<file path="src/rtl/mips_rtype_ctrl.sv">
// rtl/mips_rtype_ctrl.sv - multi-cycle R-type/LUI controller for the regfile + clocked ALU datapath
// Optional overflow trap on ADD/SUB write-back: define MIPS_CTRL_OVF_TRAP_EN.
module mips_rtype_ctrl (
  input  logic        clk,
  input  logic        rst_n,
  input  logic [31:0] instr,
  input  logic        instr_valid,
  output logic        instr_ready,
  output logic [4:0]  read_reg1,
  output logic [4:0]  read_reg2,
  output logic [4:0]  write_reg,
  output logic        write_enb,
  output logic        mux_ctrl,
  output logic [31:0] imm_data,
  output logic [3:0]  alu_op,
  output logic [4:0]  shift_amt,
  input  logic        alu_overflow,
  output logic        done,
  output logic        illegal,
  output logic        ovf_exc
);

  localparam logic [5:0] OP_RTYPE = 6'h00;
  localparam logic [5:0] OP_LUI   = 6'h0F;

  localparam logic [3:0] ALU_ADD = 4'd0;
  localparam logic [3:0] ALU_SUB = 4'd1;
  localparam logic [3:0] ALU_AND = 4'd2;
  localparam logic [3:0] ALU_OR  = 4'd3;
  localparam logic [3:0] ALU_SLL = 4'd4;
  localparam logic [3:0] ALU_SRL = 4'd5;
  localparam logic [3:0] ALU_SRA = 4'd6;
  localparam logic [3:0] ALU_SLT = 4'd8;

  typedef enum logic [2:0] {
    S_IDLE = 3'd0,
    S_READ = 3'd1,
    S_WB   = 3'd2,
    S_LUI  = 3'd3,
    S_ILL  = 3'd4
  } state_t;

  state_t state, state_nx;

  logic [5:0]  op, funct;
  logic [4:0]  rs, rt, rd, shamt;
  logic [15:0] imm;

  assign op    = instr[31:26];
  assign rs    = instr[25:21];
  assign rt    = instr[20:16];
  assign rd    = instr[15:11];
  assign shamt = instr[10:6];
  assign funct = instr[5:0];
  assign imm   = instr[15:0];

  logic       dec_rtype, dec_shift, dec_lui;
  logic [3:0] dec_aop;
  logic       accept;
  logic [4:0] rd_q;

  always_comb begin
    dec_rtype = 1'b0;
    dec_shift = 1'b0;
    dec_aop   = ALU_ADD;
    if (op == OP_RTYPE) begin
      dec_rtype = 1'b1;
      case (funct)
        6'h20: dec_aop = ALU_ADD;
        6'h22: dec_aop = ALU_SUB;
        6'h24: dec_aop = ALU_AND;
        6'h25: dec_aop = ALU_OR;
        6'h00: begin dec_aop = ALU_SLL; dec_shift = 1'b1; end
        6'h02: begin dec_aop = ALU_SRL; dec_shift = 1'b1; end
        6'h03: begin dec_aop = ALU_SRA; dec_shift = 1'b1; end
        6'h2A: dec_aop = ALU_SLT;
        default: dec_rtype = 1'b0;
      endcase
    end
  end

  assign dec_lui = (op == OP_LUI);
  assign accept  = (state == S_IDLE) && instr_valid;

  // trap suppresses the WB write and swaps done for ovf_exc
  logic trap;
`ifdef MIPS_CTRL_OVF_TRAP_EN
  logic is_addsub;
  assign is_addsub = (alu_op == ALU_ADD) || (alu_op == ALU_SUB);
  assign trap      = (state == S_WB) && is_addsub && alu_overflow;
`else
  logic unused_ovf;
  assign unused_ovf = alu_overflow;
  assign trap       = 1'b0;
`endif

  always_ff @(posedge clk or negedge rst_n) begin
    if (!rst_n) state <= S_IDLE;
    else        state <= state_nx;
  end

  always_comb begin
    state_nx = state;
    case (state)
      S_IDLE: begin
        if (instr_valid) begin
          if (dec_rtype)    state_nx = S_READ;
          else if (dec_lui) state_nx = S_LUI;
          else              state_nx = S_ILL;
        end
      end
      S_READ:  state_nx = S_WB;
      S_WB:    state_nx = S_IDLE;
      S_LUI:   state_nx = S_IDLE;
      S_ILL:   state_nx = S_IDLE;
      default: state_nx = S_IDLE;
    endcase
  end

  logic [4:0]  read_reg1_nx, read_reg2_nx, write_reg_nx, shift_amt_nx, rd_nx;
  logic [3:0]  alu_op_nx;
  logic [31:0] imm_data_nx;
  logic        mux_ctrl_nx, done_nx, illegal_nx, ovf_exc_nx;

  always_comb begin
    instr_ready  = (state == S_IDLE);
    write_enb    = ((state == S_WB) && !trap) || (state == S_LUI);
    read_reg1_nx = read_reg1;
    read_reg2_nx = read_reg2;
    write_reg_nx = write_reg;
    shift_amt_nx = shift_amt;
    alu_op_nx    = alu_op;
    imm_data_nx  = imm_data;
    mux_ctrl_nx  = mux_ctrl;
    rd_nx        = rd_q;
    done_nx      = ((state == S_WB) && !trap) || (state == S_LUI);
    illegal_nx   = (state == S_ILL);
    ovf_exc_nx   = trap;
    if (accept && dec_rtype) begin
      read_reg1_nx = dec_shift ? rt : rs;
      read_reg2_nx = rt;
      alu_op_nx    = dec_aop;
      shift_amt_nx = dec_shift ? shamt : 5'd0;
      rd_nx        = rd;
    end else if (accept && dec_lui) begin
      write_reg_nx = rt;
      mux_ctrl_nx  = 1'b0;
      imm_data_nx  = {imm, 16'h0000};
    end
    // write-back address/select are registered on entry to WB
    if (state == S_READ) begin
      write_reg_nx = rd_q;
      mux_ctrl_nx  = 1'b1;
    end
  end

  always_ff @(posedge clk or negedge rst_n) begin
    if (!rst_n) begin
      read_reg1 <= 5'd0;
      read_reg2 <= 5'd0;
      write_reg <= 5'd0;
      shift_amt <= 5'd0;
      alu_op    <= 4'd0;
      imm_data  <= 32'd0;
      mux_ctrl  <= 1'b0;
      rd_q      <= 5'd0;
      done      <= 1'b0;
      illegal   <= 1'b0;
      ovf_exc   <= 1'b0;
    end else begin
      read_reg1 <= read_reg1_nx;
      read_reg2 <= read_reg2_nx;
      write_reg <= write_reg_nx;
      shift_amt <= shift_amt_nx;
      alu_op    <= alu_op_nx;
      imm_data  <= imm_data_nx;
      mux_ctrl  <= mux_ctrl_nx;
      rd_q      <= rd_nx;
      done      <= done_nx;
      illegal   <= illegal_nx;
      ovf_exc   <= ovf_exc_nx;
    end
  end

endmodule
</file>
<file path="config.mk">
export PLATFORM = asap7
export DESIGN_NAME = mips_rtype_ctrl
export DESIGN_NICKNAME = d
export VERILOG_FILES = /design/src/rtl/mips_rtype_ctrl.sv
export SDC_FILE = /design/constraint.sdc
export NUM_CORES = 1
export LEC_CHECK = 0
export ABC_AREA = 1
export BUFFER_PORTS_ARGS = -buffer_cell BUFx2_ASAP7_75t_R
export CAP_MARGIN = 20
export CORE_ASPECT_RATIO = 2
export CORE_MARGIN = 2
export CORE_UTILIZATION = 35
export CORNER = BC
export CTS_BUF_LIST = BUFx8_ASAP7_75t_R
export CTS_CLUSTER_SIZE = 16
export DETAILED_ROUTE_END_ITERATION = 10
export GPL_TIMING_DRIVEN = 0
export HOLD_SLACK_MARGIN = 15.0
export PLACE_DENSITY = 0.66
export SLEW_MARGIN = 10
export SYNTH_ARGS = -nofsm -noshare
export SYNTH_HDL_FRONTEND = slang
export SYNTH_SLANG_ARGS = --single-unit
export TNS_END_PERCENT = 5
</file>
<file path="constraint.sdc">
# times in ps, capacitances in fF
create_clock -name clk -period 230 [get_ports clk]
set_clock_uncertainty 5 [all_clocks]
set_input_delay 46 -clock clk [delete_from_list [all_inputs] [get_ports clk]]
set_output_delay 46 -clock clk [all_outputs]
set_load 0.5 [all_outputs]
</file>
======== Word-level counts from Yosys, hierarchy flattened ========
Index checks and enable logic that the tools add are counted.
W data, S select, Z words.
cells by class
  multiplexer cells ....................... 18
  bitwise operators ....................... 1
  reduce and logical (&&, ||, !) cells .... 12
  equal/unequal tests ..................... 14
operators with widths
  operator              number
  $eq A6 B6 Y1 const B  5
  $pmux W4 S7           1
  $mux W5               5
  $eq A6 B2 Y1 const B  2
  $logic_not A6 Y1      2
  $mux W3               3
  $reduce_or A8 Y1      1
  $mux W1               7
  $eq A3 B2 Y1 const B  2
  $eq A6 B4 Y1 const B  1
  $pmux W3 S2           1
  $mux W4               1
  $reduce_and A2 Y1     2
  $eq A3 B1 Y1 const B  1
  $eq A3 B3 Y1 const B  1
  $logic_and A1 B1 Y1   3
  $logic_not A3 Y1      1
  $reduce_or A3 Y1      1
  $ne A2 B1 Y1 const B  1
  $ne A2 B2 Y1 const B  1
  $reduce_bool A2 Y1    1
  $logic_or A1 B1 Y1    1
  $not A1 Y1            1
storage, ports and cells
  word-level logic and storage cells ...... 56
  output and inout bits ................... 62
  register bits ........................... 51
  bits of input ports ..................... 36

======== Longest topological paths before layout ========
  word-level depth ........................ 7
  gate-level depth with buffers ........... 9
  mapped depth without buffers ............ 8

======== Worst setup path before layout ========
Ideal clock, no wire load.
  path kind ............................... reg-to-reg
  from .................................... reg state[1]
  to ...................................... reg shift_amt[0]
  clock period less this slack ............ 182.4 ps
  cell stages (with the launch flop) ...... 8
  slack ................................... 47.6 ps
  library setup time ...................... 15.3 ps
  arrival ................................. 162.1 ps
  data required time ...................... 209.7 ps
  cells stage by stage .................... DFFASRHQNx1 -> AND2x4 -> AND3x4 -> BUFx12f -> INVx4 -> BUFx6f -> NOR2x1 -> OAI21x1
between the ends
  longest elaborated chain between the ends .. 3
ends and longest elaborated chain
  element                 RTL line  text
  from (decl)             43        state_t state, state_nx;
  from (signal assigned)  99        else state <= state_nx;
  $logic_not A3 Y1        83        assign accept = (state == S_IDLE) && instr_valid;
  $logic_and A1 B1 Y1     83
  $logic_and A1 B1 Y1     139       if (accept && dec_rtype) begin
  to (signal assigned)    174       shift_amt <= shift_amt_nx;
  to (decl)               16        output logic [4:0] shift_amt,
Every way passes these cells.
A chain may end at the register's enable or synchronous reset.

======== Final worst setup path ========
  from .................................... reg state[1]
  to ...................................... reg imm_data[30]
between the ends
  longest elaborated chain between the ends .. 5
ends and longest elaborated chain
  element                               RTL line  text
  $logic_not A3 Y1 *                    83
  $logic_and A1 B1 Y1 *                 83
  $logic_and A1 B1 Y1                   139
  $not A1 Y1 (no source line)           n/a
  $reduce_and A2 Y1 (no source line) *  n/a
  to (signal assigned)                  176       imm_data <= imm_data_nx;
  to (decl)                             14        output logic [31:0] imm_data,
Every way passes the cells marked *; elsewhere a longest branch is shown, timed or not.

==> impl_metrics.toml <==
[run_status]
status = "complete, no violations"

[clocking]
clock_sinks = 51
root_buffer = "BUFx8"
htree_levels = 2
cts_resized = 0
postCtsHoldBufs = 0
cts_buffers = 5
cts_tree = "built"
ctsLongestPathBuffers = 2
worstSkewPairLatency_ps = 37
cts_setup_buffers = 0
path_clk_slew_ps = 14

[setup_path]
worst_path_most_repeated_cell = "BUFx6f"
crit_chain = "AND2x4 > AND3x4 > BUFx12f > NAND2x2 > BUFx6f > BUFx6f > AO21x1"
critPathMaxStageDelay_ps = 54
reg2reg_depth = 7
regToRegSetupSlack_ps = 30
r2r_end = "imm_data[30]"
r2r_start = "state[1]"
criticalPathCategory = "register to register"
critPathMaxFanout = 10
critPathLaunchType = "register"
critPathCaptureType = "register"
crit_path_top_delay_cell = "DFFASRHQNx1"
critical_path_required_ps = 250
cp-endpoint = "imm_data[30]"
critPathLaunch = "state[1]"
cp.arrival_ps = 219

[sta]
fin_crit_ps = 200
maxSlewHeadroom = 0.402
finalHoldViolCount = 0
hold_ws_ps = 18.1
clock.fmax_ghz = 5.01
tns_ps = 0
setup-violations-final = 0
tightest_slew_ps = 191
rsz0062_at_grt = "false"
drv_slew = 0
period_share = 0.868

[routing]
drt_iter0_drc = 67
via_per_inst = 5.06
drc = 0
first_pass_iters = 4
wire_per_inst_um = 1.68
wl_um = 974
ant_nets = 0
vias = 2934

[grt]
grtUsageTotal = 0.0531
grt_pass1_vias = 2952
grt_max_degree = 52
grt_pass1_wl_um = 1530
overflow = 0

[synthesis]
netlist_area_um2 = 41.7
yosys_register_bits = 51
syn_inst = 315
synth.avg_cell_area_um2 = 0.132
synth.distinct_cells = 26
yosys_warnings = 1
ys.flop_type = "DFFASRHQNx1"
async_flop_share = 1.00
seq_area_frac_synth = 0.464

[pwr]
leakage_nw = 27.1
powerDensity_nw_per_um2 = 11200
peakVddDrop_uv = 3200

[die]
rows = 56
core-area_um2 = 115
fp.dieH_um = 19.4
pin_count = 98
die_x_um = 11.7
initial_utilization = 0.362
dieArea_um2 = 228

[layout]
final_core_util = 0.474
final_nets = 503
n_fill_cell = 631
regMostFlops = "imm_data"
area_growth_pct = 31.0
drive_gt1_frac = 0.286
diodes = 0
largest_reg_flops = 16

[place]
port_buffers = 79
dp.final_hpwl_um = 830
place.gp.congestion = 0.554

[worst_hold_path]
worstHoldPathType = "primary input to register"

[run]
cap_violations = 0
[where the power goes]
| group | leakage [nW] | switching (mW) | internal (mW) | total [mW] |
|---|---|---|---|---|
| clock network | 0.826 | 0.107 | 0.102 | 0.209 |
| registers | 5.37 | 0.0106 | 0.247 | 0.257 |
| logic | 20.9 | 0.0782 | 0.0696 | 0.148 |
| total | 27.1 | 0.196 | 0.419 | 0.614 |
[worst min-delay path by stage]
stage                        end  slack [ps]  depth (start not counted)          from
floorplan              alu_op[0]          24                          0         rst_n
global placement    shift_amt[1]          33                          1  shift_amt[1]
detailed placement  shift_amt[0]          34                          1  shift_amt[0]
CTS                 shift_amt[0]          17                          3      instr[6]
global route        shift_amt[0]          17                          3      instr[6]
finish                   rd_q[2]          18                          3     instr[13]
[critical path, delay by kind of cell, from the launching register on]
kind | cells | cell delay (ps)
AOI/OAI and AO/OA | 1 | 15
buffers and inverters | 3 | 50
DFF | 1 | 54
and+or+nand+nor | 3 | 55
[cell families (layout without fill, tap and decap cells)]
kind of cell | Yosys count | after routing | share of synthesized area
buffers and inverters | 103 | 190 | 0.146
AOI/OAI and AO/OA | 80 | 80 | 0.205
and+or+nand+nor | 79 | 79 | 0.184
DFF | 51 | 51 | 0.464
other | 2 | 68 | 0.00210
[synth_stat cells (2+ instances only)]
library cell,n,share of area
DFFASRHQNx1,51,0.46
AND4x1,2,0.0049
NAND3x1,4,0.015
OA21x2,5,0.012
BUFx6f,4,0.014
AO21x2,4,0.0098
NOR2x2,2,0.0070
BUFx2,19,0.033
INVx1,68,0.071
NAND2x1,21,0.044
OAI21x1,47,0.13
NOR2x1,28,0.059
INVx2,4,0.0056
BUFx3,5,0.010
AND3x1,18,0.038
AO21x1,23,0.048
[cells in the final DEF, fill, tap and decap left out, types with 5 or more instances in the layout]
cell,instances
NAND2x1,21
TIEHIx1,51
INVx1,70
BUFx3,5
INVx2,5
AO21x1,23
TIELOx1,17
DFFASRHQNx1,51
BUFx2,98
OA21x2,5
BUFx8,5
OAI21x1,47
AND3x1,18
NOR2x1,28
[area by class of cell]
cell class              count  area (um^2)  share of cell area
plain buffers              30         2.78              0.0510
clock buffers               5        0.875              0.0160
clock inverters             3        0.146             0.00267
inverters                  73         3.30              0.0603
multi-input cells         159         16.2               0.296
flip-flops and latches     51         19.3               0.354
well taps                 112         3.27              0.0598
tie cells                  68         2.97              0.0545
repair buffers             79         5.76               0.105
[per-layer routing]
metal / track usage / vias to the layer above / routed length (um)
M7: 0 / - / 0
M6: 0 / 0 / 0
M5: 0.0288 / 0 / 71
M4: 0.0201 / 51 / 82
M3: 0.117 / 147 / 521
M2: 0.0919 / 1553 / 300
M1: - / 1183 / -
[through the flow]
step / worst slack (ps) / instance area (um^2) / total power, mW / cells
CTS: 31.3 / 54.6 / 0.620 / 580
detailed placement: 29.1 / 53.6 / 0.412 / 572
finish: 30.4 / 54.6 / 0.614 / 580
global route: 24.0 / 54.6 / 0.637 / 580
global placement: 29.9 / 53.6 / 0.410 / 572
floorplan: 47.6 / 44.6 / 0.352 / 381
No activity file was read; power rests on OpenSTA's default activity.
